### src/rtl/cpu_8bit_pkg.sv
// Shared types for the 8-bit CPU microsequencer: opcodes, sequencer states,
// ALU operation codes and the control word that groups every datapath strobe.
package cpu_8bit_pkg;

    typedef enum logic [3:0] {
        OP_NOP = 4'h0,
        OP_LDA = 4'h1,
        OP_ADD = 4'h2,
        OP_SUB = 4'h3,
        OP_STA = 4'h4,
        OP_LDI = 4'h5,
        OP_JMP = 4'h6,
        OP_JC  = 4'h7,
        OP_JZ  = 4'h8,
        OP_HLT = 4'hF
    } opcode_t;

    typedef enum logic [2:0] {
        ST_T0_FETCH_ADDR  = 3'd0,
        ST_T1_FETCH_INSTR = 3'd1,
        ST_T2_DECODE      = 3'd2,
        ST_T3_EXEC        = 3'd3,
        ST_T4_EXEC        = 3'd4,
        ST_T5_EXEC        = 3'd5,
        ST_HALT           = 3'd6
    } state_t;

    localparam logic [3:0] ALU_OP_ADD = 4'h0;
    localparam logic [3:0] ALU_OP_SUB = 4'h1;

    // Strobes ending in n are active low; alu_sel and alu_flag_sel are active high.
    typedef struct packed {
        logic       pc_cntn;
        logic       pc_din;
        logic       pc_den;
        logic       mar_wrtn;
        logic       mem_rdn;
        logic       mem_wrtn;
        logic       ir_wrtn;
        logic       ir_rdn;
        logic       a_wrtn;
        logic       a_rdn;
        logic       b_wrtn;
        logic       b_rdn;
        logic       alu_sel;
        logic       alu_flag_sel;
        logic [3:0] alu_opcode;
        logic       cin;
    } ctrl_word_t;

    function automatic ctrl_word_t ctrl_idle();
        ctrl_word_t w;
        w.pc_cntn      = 1'b1;
        w.pc_din       = 1'b1;
        w.pc_den       = 1'b1;
        w.mar_wrtn     = 1'b1;
        w.mem_rdn      = 1'b1;
        w.mem_wrtn     = 1'b1;
        w.ir_wrtn      = 1'b1;
        w.ir_rdn       = 1'b1;
        w.a_wrtn       = 1'b1;
        w.a_rdn        = 1'b1;
        w.b_wrtn       = 1'b1;
        w.b_rdn        = 1'b1;
        w.alu_sel      = 1'b0;
        w.alu_flag_sel = 1'b0;
        w.alu_opcode   = 4'h0;
        w.cin          = 1'b0;
        return w;
    endfunction

endpackage

### src/rtl/ctrl_ucode_decode.sv
// Combinational microcode decode: sequencer state plus latched opcode to the
// control word. Holds no state; the sequencer top owns the FSM register.
module ctrl_ucode_decode
    import cpu_8bit_pkg::*;
(
    input  state_t     i_state,
    input  opcode_t    i_opcode,
    input  logic       i_go,
    output ctrl_word_t o_ctrl
);

    always_comb begin
        o_ctrl = ctrl_idle();
        case (i_state)
            ST_T0_FETCH_ADDR: begin
                // When single-stepping, T0 idles until the step request is latched.
                if (i_go) begin
                    o_ctrl.pc_den   = 1'b0;
                    o_ctrl.mar_wrtn = 1'b0;
                end
            end
            ST_T1_FETCH_INSTR: begin
                o_ctrl.mem_rdn = 1'b0;
                o_ctrl.ir_wrtn = 1'b0;
                o_ctrl.pc_cntn = 1'b0;
            end
            ST_T3_EXEC: begin
                case (i_opcode)
                    OP_LDA, OP_ADD, OP_SUB, OP_STA: begin
                        o_ctrl.ir_rdn   = 1'b0;
                        o_ctrl.mar_wrtn = 1'b0;
                    end
                    OP_LDI: begin
                        o_ctrl.ir_rdn = 1'b0;
                        o_ctrl.a_wrtn = 1'b0;
                    end
                    OP_JMP, OP_JC, OP_JZ: begin
                        o_ctrl.ir_rdn = 1'b0;
                        o_ctrl.pc_din = 1'b0;
                    end
                    default: ;
                endcase
            end
            ST_T4_EXEC: begin
                case (i_opcode)
                    OP_LDA: begin
                        o_ctrl.mem_rdn = 1'b0;
                        o_ctrl.a_wrtn  = 1'b0;
                    end
                    OP_ADD, OP_SUB: begin
                        o_ctrl.mem_rdn = 1'b0;
                        o_ctrl.b_wrtn  = 1'b0;
                    end
                    OP_STA: begin
                        o_ctrl.a_rdn    = 1'b0;
                        o_ctrl.mem_wrtn = 1'b0;
                    end
                    default: ;
                endcase
            end
            ST_T5_EXEC: begin
                if (i_opcode == OP_ADD || i_opcode == OP_SUB) begin
                    o_ctrl.alu_sel      = 1'b1;
                    o_ctrl.a_wrtn       = 1'b0;
                    o_ctrl.alu_flag_sel = 1'b1;
                    o_ctrl.alu_opcode   = (i_opcode == OP_SUB) ? ALU_OP_SUB : ALU_OP_ADD;
                    o_ctrl.cin          = (i_opcode == OP_SUB);
                end
            end
            default: ;
        endcase
    end

endmodule

### src/rtl/cpu_ctrl_sequencer.sv
// Fetch/decode/execute microsequencer for the 8-bit CPU datapath.
// Optional CPU_SINGLE_STEP_EN adds i_step and gates each instruction start on it.
module cpu_ctrl_sequencer
    import cpu_8bit_pkg::*;
(
    input  logic       i_clk,
    input  logic       i_rst,
`ifdef CPU_SINGLE_STEP_EN
    input  logic       i_step,
`endif
    input  logic [7:0] i_ir_data,
    input  logic       i_zr,
    input  logic       i_co,
    output logic       o_pc_cntn,
    output logic       o_pc_din,
    output logic       o_pc_den,
    output logic       o_mar_wrtn,
    output logic       o_mem_rdn,
    output logic       o_mem_wrtn,
    output logic       o_ir_wrtn,
    output logic       o_ir_rdn,
    output logic       o_a_wrtn,
    output logic       o_a_rdn,
    output logic       o_b_wrtn,
    output logic       o_b_rdn,
    output logic       o_alu_sel,
    output logic       o_alu_flag_sel,
    output logic [3:0] o_alu_opcode,
    output logic       o_cin,
    output logic       o_halted
);

    state_t     r_state;
    opcode_t    r_opcode;
    opcode_t    w_ir_op;
    logic       w_go;
    ctrl_word_t w_ctrl;
    ctrl_word_t w_out;
    logic       w_unused_operand;

    assign w_ir_op = opcode_t'(i_ir_data[7:4]);
    // The operand nibble is routed by the datapath itself, never by the sequencer.
    assign w_unused_operand = ^i_ir_data[3:0];

`ifdef CPU_SINGLE_STEP_EN
    logic r_go;
    assign w_go = r_go;
`else
    assign w_go = 1'b1;
`endif

    always_ff @(posedge i_clk) begin
        if (i_rst) begin
            r_state  <= ST_T0_FETCH_ADDR;
            r_opcode <= OP_NOP;
`ifdef CPU_SINGLE_STEP_EN
            r_go     <= 1'b0;
`endif
        end else begin
`ifdef CPU_SINGLE_STEP_EN
            // Sample i_step while waiting in T0 and on the edge that returns to T0.
            if (r_state != ST_T0_FETCH_ADDR || !r_go)
                r_go <= i_step;
`endif
            case (r_state)
                ST_T0_FETCH_ADDR: begin
                    if (w_go)
                        r_state <= ST_T1_FETCH_INSTR;
                end
                ST_T1_FETCH_INSTR: r_state <= ST_T2_DECODE;
                ST_T2_DECODE: begin
                    r_opcode <= w_ir_op;
                    case (w_ir_op)
                        OP_LDA, OP_ADD, OP_SUB, OP_STA, OP_LDI, OP_JMP:
                            r_state <= ST_T3_EXEC;
                        OP_JC:   r_state <= i_co ? ST_T3_EXEC : ST_T0_FETCH_ADDR;
                        OP_JZ:   r_state <= i_zr ? ST_T3_EXEC : ST_T0_FETCH_ADDR;
                        OP_HLT:  r_state <= ST_HALT;
                        default: r_state <= ST_T0_FETCH_ADDR;
                    endcase
                end
                ST_T3_EXEC: begin
                    if (r_opcode == OP_LDA || r_opcode == OP_ADD ||
                        r_opcode == OP_SUB || r_opcode == OP_STA)
                        r_state <= ST_T4_EXEC;
                    else
                        r_state <= ST_T0_FETCH_ADDR;
                end
                ST_T4_EXEC: begin
                    if (r_opcode == OP_ADD || r_opcode == OP_SUB)
                        r_state <= ST_T5_EXEC;
                    else
                        r_state <= ST_T0_FETCH_ADDR;
                end
                ST_T5_EXEC: r_state <= ST_T0_FETCH_ADDR;
                ST_HALT:    r_state <= ST_HALT;
                default:    r_state <= ST_T0_FETCH_ADDR;
            endcase
        end
    end

    ctrl_ucode_decode u_decode (
        .i_state  (r_state),
        .i_opcode (r_opcode),
        .i_go     (w_go),
        .o_ctrl   (w_ctrl)
    );

    // Reset forces every strobe inactive so an aborted instruction cannot write on the reset edge.
    always_comb begin
        w_out = w_ctrl;
        if (i_rst)
            w_out = ctrl_idle();
    end

    assign o_pc_cntn      = w_out.pc_cntn;
    assign o_pc_din       = w_out.pc_din;
    assign o_pc_den       = w_out.pc_den;
    assign o_mar_wrtn     = w_out.mar_wrtn;
    assign o_mem_rdn      = w_out.mem_rdn;
    assign o_mem_wrtn     = w_out.mem_wrtn;
    assign o_ir_wrtn      = w_out.ir_wrtn;
    assign o_ir_rdn       = w_out.ir_rdn;
    assign o_a_wrtn       = w_out.a_wrtn;
    assign o_a_rdn        = w_out.a_rdn;
    assign o_b_wrtn       = w_out.b_wrtn;
    assign o_b_rdn        = w_out.b_rdn;
    assign o_alu_sel      = w_out.alu_sel;
    assign o_alu_flag_sel = w_out.alu_flag_sel;
    assign o_alu_opcode   = w_out.alu_opcode;
    assign o_cin          = w_out.cin;
    assign o_halted       = !i_rst && (r_state == ST_HALT);

endmodule

### config.mk
export PLATFORM = ihp-sg13g2
export DESIGN_NAME = cpu_ctrl_sequencer
export DESIGN_NICKNAME = d
export VERILOG_FILES = /design/src/rtl/cpu_8bit_pkg.sv /design/src/rtl/ctrl_ucode_decode.sv /design/src/rtl/cpu_ctrl_sequencer.sv
export SDC_FILE = /design/constraint.sdc
export NUM_CORES = 1
export LEC_CHECK = 0
export ABC_AREA = 1
export CAP_MARGIN = 40
export CORE_UTILIZATION = 37
export DETAILED_ROUTE_END_ITERATION = 16
export DONT_BUFFER_PORTS = 1
export GPL_ROUTABILITY_DRIVEN = 0
export PLACE_DENSITY = 0.6
export SLEW_MARGIN = 0
export SYNTH_ARGS = -nofsm -noshare
export SYNTH_HDL_FRONTEND = slang
export SYNTH_HIERARCHICAL = 1
export SYNTH_SLANG_ARGS = --single-unit
### constraint.sdc
create_clock -name i_clk -period 1.2 [get_ports i_clk]
set_clock_uncertainty 0.1 [all_clocks]
set_input_delay 0.06 -clock i_clk [delete_from_list [all_inputs] [get_ports i_clk]]
set_output_delay 0.06 -clock i_clk [all_outputs]
set_load 0.02 [all_outputs]
# == Word-level counts from Yosys, hierarchy flattened ==
# Index checks and enable logic that the tools add are counted.
# Widths: inputs -> output; s select.
# word_totals
reg_bits,7
output_inout_bits,20
wordCells,66
# classes
eq_ne,23
mux,28
reduce_logical,13
# op_table
cell,count
$eq 4x3->1 const B,8
$mux 19,1
$pmux 3 s6,1
$eq 4x2->1 const B,4
$mux 1,15
$mux 7,2
$eq 4x4->1 const B,3
$pmux 3 s4,1
$eq 3x3->1 const B,3
$eq 4x1->1 const B,2
$reduce_or 8->1,1
$eq 3x2->1 const B,2
$mux 2,3
$mux 3,2
$reduce_or 3->1,2
$reduce_or 6->1,1
$logic_or 1x1->1,4
$pmux 1 s2,2
$reduce_or 4->1,1
$eq 3x1->1 const B,1
$logic_not 3->1,1
$pmux 1 s3,1
$reduce_or 2->1,1
$logic_and 1x1->1,1
$logic_not 1->1,1

# == Depth between registers and ports, before layout ==
# Gate-level depths: netlist of the first run.
# logic_depth
word_depth,6
depth_mapped,7
depth_no_buf,7

# == Modules after synthesis ==
# The synthesis of the first run kept the hierarchy.
# modules_own_cells
module,instances,cells_each,area_each_um2
cpu_ctrl_sequencer,1,78,954.4
ctrl_ucode_decode,1,62,489.9

# == Worst setup path before layout of the first run ==
# Ideal clock, no wire load.
# synth_timing
path_kind,reg-to-output
from,register r_state[0]
to,output port o_alu_opcode[0]
arrival_time_ns,0.811
setup_slack_ns,0.229
path_stages_with_launch,5
cell_sequence,dfrbpq_1 nand3_1 nor3_1 buf_1 nor2b_1
# synth_lines
element,line_no,rtl
start: declaration,cpu_ctrl_sequencer.sv:33,state_t r_state;
start signal: assignment,cpu_ctrl_sequencer.sv:76,OP_JC: r_state <= i_co ? ST_T3_EXEC : ST_T0_FETCH_ADDR;
start signal: assignment,cpu_ctrl_sequencer.sv:77,OP_JZ: r_state <= i_zr ? ST_T3_EXEC : ST_T0_FETCH_ADDR;
end: declaration,cpu_ctrl_sequencer.sv:28,"output logic [3:0] o_alu_opcode,"

# == Worst setup path after layout of the first run ==
# layout_timing
from,register r_opcode[3]
to,output port o_alu_opcode[0]
# layout_between
elab_chain_cells,5
elab_cells_between_ends,7
classes_between,eq/ne (2); mux (4); reduce/logical (1)
# layout_rtl
element,line_no,rtl
start: declaration,cpu_ctrl_sequencer.sv:34,opcode_t r_opcode;
start signal: assignment,cpu_ctrl_sequencer.sv:72,r_opcode <= w_ir_op;
"$eq 4x2->1, on equally long branches","ctrl_ucode_decode.sv:62, ctrl_ucode_decode.sv:66",
$mux 1 or $logic_or 1x1->1 (tied branches),"ctrl_ucode_decode.sv:66, ctrl_ucode_decode.sv:62",
$mux 7 (*),ctrl_ucode_decode.sv:62,if (i_opcode == OP_ADD || i_opcode == OP_SUB) begin
$mux 7 (*),ctrl_ucode_decode.sv:14,case (i_state)
$mux 19 (*),cpu_ctrl_sequencer.sv:112,if (i_rst)
# Mark *: on every way between the ends. The rest lies on a longest branch, timed or not.

==> results of run 1 <==
[worst min-delay path, cell delays in order]
cell and delay [ps]:
nand4_1 30, nand2_1 50, nand2_1 50, a21oi_1 60
[power by group]
group	switching, mW	total (mW)	internal [mW]
clock network	0.0506	0.102	0.0517
logic	0.0992	0.171	0.0720
registers	0.0285	0.376	0.347
total	0.178	0.650	0.471
[placed cells by master (no fill, tap or decap), drive strengths merged]
| cell type | Yosys | final |
|---|---|---|
| nand3 | 5 | 5 |
| a21oi | 8 | 8 |
| buf | 10 | 8 |
| dlygate4sd3 | 0 | 4 |
| inv | 20 | 21 |
| nand4 | 2 | 2 |
| nor2b | 11 | 11 |
| nand2 | 25 | 25 |
| xnor2 | 1 | 1 |
| tielo | 1 | 3 |
| nor3 | 7 | 7 |
| o21ai | 7 | 7 |
| nand2b | 13 | 13 |
| nor2 | 21 | 21 |
| dfrbpq | 7 | 7 |
| tiehi | 2 | 9 |
[cells by family after synthesis]
| group | Yosys count |
|---|---|
| xor gates and xnor gates | 1 |
| DFF | 7 |
| and+or+nand+nor | 84 |
| other | 3 |
| AOI/OAI and AO/OA | 15 |
| buffers and inverters | 30 |
[registers in the layout, summed over array words and instances (netlist names)]
| name | cells |
|---|---|
| r_state | 3 |
| r_opcode | 4 |
[final timing paths]
kind | to | slack (ps) | cells past startpoint
max | o_alu_opcode[0] | 90 | 4
max reg2reg | r_opcode[1]$_SDFFE_PP0P_ | 290 | 6
min reg2reg | r_opcode[1]$_SDFFE_PP0P_ | 240 | 2
min | r_state[1]$_SDFF_PP0_ | 30 | 4
[per-layer routing]
metal	GRT usage	up-vias	part of all wire
Metal5	0	-	0
Metal4	0	0	0.0048
Metal3	0.0582	4	0.42
Metal2	0.128	326	0.58
Metal1	-	436	-
[per-stage QoR]
stage	instances	cell area, um^2	setup slack (ps)
after floorplan	149	1510	229
after global placement	144	1470	202
after detailed placement	144	1470	195
after CTS	152	1570	14.6
after global routing	152	1610	0.945
final	152	1610	86.2
[final cells by class]
type / count / share of cell area
Inverter: 20 / 0.0854
Multi-Input combinational cell: 100 / 0.558
Clock buffer: 3 / 0.0169
Clock inverter: 1 / 0.00337
Sequential cell: 7 / 0.218
Tie cell: 12 / 0.0539
Timing Repair Buffer: 9 / 0.0640
[what timing repair did]
action                                  in CTS  in global routing
endpoints found under the setup margin       0                 11
gates resized for setup                      0                 14
hold endpoints to repair                     4                  0
hold buffers                                 4                  0
==> summary by stage, run 1 <==
Power and ir drop
The overall power is 650 uW. The worst-case IR drop observed on VDD is ~11 mV. For this design the static power due to leakage is 134 nW.

The power density over the cells is 402 mW/mm^2.

Routing
The initial DRC count is 42. The number of detailed-route iterations in the first pass is 4. In the detailed route, the total length drawn on Metal4 is 13 um. The routed layout has 766 vias. After detailed routing, the wire length on Metal2 is 1.56 mm. Summed over all nets, wire length on Metal3 after detailed routing comes to 1.14 mm. The average via count per standard cell is 5.04. The post-route antenna net violation count is 0. The final routed DRC violation total is 0. The post-detailed-route wirelength per cell is 17.9 um. For this block, the routed nets add up to ~2.7 mm of wire.

Logic synthesis
The synthesized-area fraction occupied by ao, oa, aoi and oai cells is 0.0942. Among all flip-flop cells after synthesis, the most frequent one is dfrbpq_1. For this run, the register share of the synthesized area comes to 0.237. After synthesis, the cell types taking the most area are dfrbpq_1 (24%), nand2_1 (11%), nor2_1 (9.0%).

The flip-flop and latch count after synthesis is 7. By area, the combinational part of the netlist is dominated by simple AND/OR/NAND/NOR gates. The cell count after synthesis is between 100 and 150. The portion of synthesized area spent on multiplexers is 0. The number of warnings reported in the yosys synthesis log is 4. The synthesized netlist occupies a cell area of ~0.0014 mm^2.

After synthesis, the most frequently instantiated cells are nand2_1 (22), nor2_1 (18), nand2b_1 (13). Of the total synthesized cell area, the portion taken by AND, OR, NAND and NOR gates is 0.495. dfrbpq_1 takes more of the synthesized area than any other cell. The most common cell in the synthesized netlist is nand2_1. After synthesis, the mean cell area works out to 10.3 um^2. Of the post-synthesis cell area, the dominant cell type holds 0.237. The fraction of synthesized cell area in xor and xnor cells is 0.0101. The count of distinct cell types in the synthesized netlist is 22.

Setup path
Data on the critical path is required at its endpoint by 1040 ps. The slowest stage of the critical path is the dfrbpq_1 cell. Together, buffers and inverters on the worst path number 1.

At the worst endpoint, the arrival time is 950 ps. Walking the worst path, the cells encountered are nor3_2 > inv_1 > nor3_1 > nor2b_2. The worst setup path is captured at an output pin.

The delay contributed by the slowest stage of the critical path is 240 ps. The top fanout value on the critical path is 7. The startpoint identified for the worst register-to-register timing path is r_state[0]$_SDFF_PP0_. The element type at the critical path start is a register. Grouping stages by cell kind, the critical path spends the most delay in simple AND/OR/NAND/NOR gates. The critical path starts at r_opcode[3]$_SDFFE_PP0P_. The kind of critical path is reg -> out.

Final layout
In the final layout, the multi-input gates occupy approximately 900 um^2. The layout net count is roughly 170. The core occupancy in the finished layout is 0.431. The proportion of layout cells with a drive suffix above 1 is 0.217. The layout filler cell count is 261. Compared with the post-synthesis result, the final layout area differs by 11.8%.

The flip-flop and latch area is 352 um^2. The count of antenna diodes in the layout is 0.

Timing
Measured against its own limit, the worst slew margin works out to 0.915. Setup violations remaining at the end of the flow were counted as 0. Setup repair after global routing left no endpoint under its margin. After layout, the minimum clock period comes to 1110 ps. The hold violation count in the final report is 0.

Dividing the final minimum period by the clock period gives 0.928. Setup total negative slack on the finished layout was measured at 0 ps. The fmax is between 800 and 900 MHz. The number of max-fanout violations in the final report came to 0. The final worst hold slack is just over 30 ps. The final-report max-slew violation count was 0. The slew at the pin closest to its max-slew limit is 212 ps.

Floorplan
The die covers 0.00950 mm^2. The overall die height is 97.5 um. 32 I/O pins were placed. The starting utilization of the core area is 0.386. The flow inserted 0 tap cells.

In this run the core area contains 16 standard-cell rows. The horizontal die dimension is 97.5 um. The area of the core is between 0.003 and 0.004 mm^2.

Clock network
The insertion delay to the later sink of the worst-skew pair is 150 ps. The number of post-CTS setup repair buffers is 0. The clock slew seen by the registers of the worst setup and hold paths is 40 ps. Counting along the longest clock path gives a buffer depth of 2. The number of clock buffers added by TritonCTS is 3. The H-tree depth is 1. The clock tree from TritonCTS is done.

The total clock sinks is 7. The clock tree root buffer cell is buf_2.

Hold path
The worst min-delay path startpoint is i_ir_data[7]. The kind of path behind the tightest hold check is in -> reg.

Global route
For this run the aggregate overflow at the end of global routing stands at 0. The initial antenna violation count is 0. The number of global-route vias before repair came to 809. Across every metal layer, demand over resource in global routing totals 0.0440. The first global-routing pass estimated approximately 4.6 mm of wire. The pin count of the biggest net entering global routing is 10.

Place
The placed wire-length estimate is 2.22 mm. The count of buffers added on input and output ports is 0.

Status
The run finished with clean final reports.

Job
Max-cap violations in this run came to 0.
Note: power is estimated with default switching activity, not from simulation.
==> inputs of run 2 (changes only) <==
CELL_PAD_IN_SITES_DETAIL_PLACEMENT = 1   (was unset)
CELL_PAD_IN_SITES_GLOBAL_PLACEMENT = 1   (was unset)
PLACE_DENSITY = 0.78   (was 0.6)
==> run 2 against run 1 <==
- sequential cell count stayed put
- critical endpoint is now o_cin
- worst hold slack better by 18 ps
- clock power is 5% higher
==> summary by stage, run 2 (synthesis gave the netlist of run 1 again) <==
Final layout
The flip-flop count of the largest register after layout is 4. The most common cell after layout, fill and taps aside is nand2_1. The layout filler cell count is 306. The number of antenna diodes in the final layout is 0. Once layout is complete, the utilization of the core stands at 0.431. In the layout the commonest cells are nand2_1 (22), nor2_1 (18), inv_1 (13).

The net count of the finished layout is 166. The largest registers in the layout are r_opcode (4), r_state (3). The post-synthesis to final-layout area growth is 11.8%. Ranked by flip-flop count, first place goes to r_opcode. Of the cells placed in the final design, the portion with a size suffix greater than 1 is 0.203. The area of all placed cells without fillers is 0.00161 mm^2.

Routing
The initial DRC count is 46. The total number of vias is roughly 800. In the routed layout, each cell is associated on average with a via count of 5.22. Once detail routing completed, the nets flagged for antenna violations numbered 0. The routed wire length is 3.04 mm. The number of detailed-route iterations in the first pass is 4.

After detailed routing, the average wire length per cell comes to around 20 um. The Metal3 routed wirelength is 1.21 mm. The wire length on Metal2 is 1.79 mm. Detailed routing placed a total of 36 um of wire on Metal4.

The final routed DRC violation total is 0.

Global route
The number of global-route vias before repair was 795. Metal2 is the most crowded layer. The initial antenna violation count is 0.

Across every metal layer, demand over resource in global routing totals 0.0486. The Metal2 usage in global routing is 0.146. In the global route stage, Metal3 resource usage came out at 0.0605. For this run, global-route usage on Metal4 was measured as 0. The pin count of the biggest net entering global routing is 10.

The remaining global-route overflow is 0. The first-pass GRT wire length is 4.98 mm.

Setup path
The worst setup path is launched from a register. Data on the critical path is required at its endpoint by 1040 ps. The worst register-to-register path begins at r_state[1]$_SDFF_PP0_. The kind of capture point of the worst setup path is an output pin. For the worst setup path, the data arrival time is around 940 ps. The top fanout value on the critical path is 7. The kind of critical path is reg -> out. The path depth of the worst reg2reg path is 5.

The critical path starts at r_opcode[3]$_SDFFE_PP0P_.

Timing
The number of max-fanout violations in the final report is 0. The hold violation count in the final report was 0. The final-report max-slew violation count is 0.

The worst path needs 1100 ps of the cycle, external delays included. Headroom to the max-slew limit came out at 0.916. The final period utilization is 0.913. Adding up every negative setup slack in the final design gives 0 ps.

The final worst hold slack is a little under 50 ps. The fmax is 913 MHz. At the pin with the least slew margin, the transition time is about 210 ps. The setup-violating endpoint count in the final report is 0. Setup repair after global routing could not meet its margin everywhere.

Floorplan
The area of the core is 0.00374 mm^2. The die covers 0.00950 mm^2. The horizontal die dimension is 97.5 um. The floorplan has 16 rows.

The number of I/O pins is 32. The starting utilization of the core area is 0.386. The die is 97.5 um tall. The well tap count is 0.

Clock network
Counting every sink on the clock net gives 7. In this run, CTS created clock tree buffers numbering 3. After clock tree synthesis, the clock-pin slew on the worst setup and hold paths is ~50 ps. In this run the clock root is driven by a buf_2. The insertion delay to the later sink of the worst-skew pair is 150 ps. The maximum clock insertion buffer count is 2.

TritonCTS built the clock tree. The H-tree depth is 1.

Place
Input and output buffers added on the ports amount to 0. The placed wire-length estimate is 2.55 mm. The total cell area at the placement stage is 0.00147 mm^2.

Hold path
The tightest min-delay check is of the in -> reg type. In this run the most critical hold path is launched from i_ir_data[7]. The hold path depth is 4.

Power and ir drop
IR analysis of the VDD net gives a maximum drop of 3.07 mV. The completed layout was analyzed and its total power is 656 uW. The leakage power of the design is 120 nW. The power density over the cells is 406 mW/mm^2.

Status
The run finished with clean final reports.

Job
The number of maximum-capacitance violations is 0.
[run 2: cell types whose count changed in the layout (fill, tap and decap cells not counted)]
| cell | previous run | this run |
|---|---|---|
| nor2b_2 | 5 | 3 |
| nor2b_1 | 6 | 8 |
| buf_1 | 4 | 5 |
[run 2: worst paths after layout]
path	slack, ps	endpoint
setup / recovery	100	o_cin
hold / removal	50	r_state[0]$_SDFF_PP0_
setup reg to reg	190	r_state[1]$_SDFF_PP0_
hold reg to reg	250	r_opcode[1]$_SDFFE_PP0P_
[run 2: through the flow]
stage / worst slack (ps) / cells
3_5_place_dp: 131 / 144
2_1_floorplan: 229 / 149
6_report: 104 / 153
3_3_place_gp: 174 / 144
5_1_grt: 1.30 / 153
4_1_cts: 0.591 / 152
[run 2: where the power goes]
part           total, mW  internal, mW  switching (mW)
combinational      0.173        0.0715           0.102
sequential         0.376         0.347          0.0284
clock              0.107        0.0518          0.0548
[run 2: repair_timing]
action | CTS | global route
resized for setup | 0 | 12
endpoints found under the hold margin | 4 | 0
hold buffers | 4 | 0
setup buffers | 0 | 1
endpoints found under the setup margin | 0 | 10
[run 2: critical path, stage by stage (launching register included)]
cell and delay [ps]:
dfrbpq_1 250, nor3_2 150, inv_1 70, nor3_1 120, nor2b_2 190
[run 2: final cells by class]
class,instances,area [um^2],share of cell area
inverters,20,138,0.0854
flip-flops and latches,7,352,0.218
tie cells,12,87.1,0.0539
repair buffers,10,111,0.0685
multi-input cells,100,894,0.554
clock inverters,1,5.44,0.00337
clock buffers,3,27.2,0.0169
[run 2: layer usage]
metal / part of all wire / vias to the layer above
Metal5: 0 / -
Metal4: 0.012 / 0
Metal3: 0.40 / 10
Metal2: 0.59 / 349
Metal1: - / 440
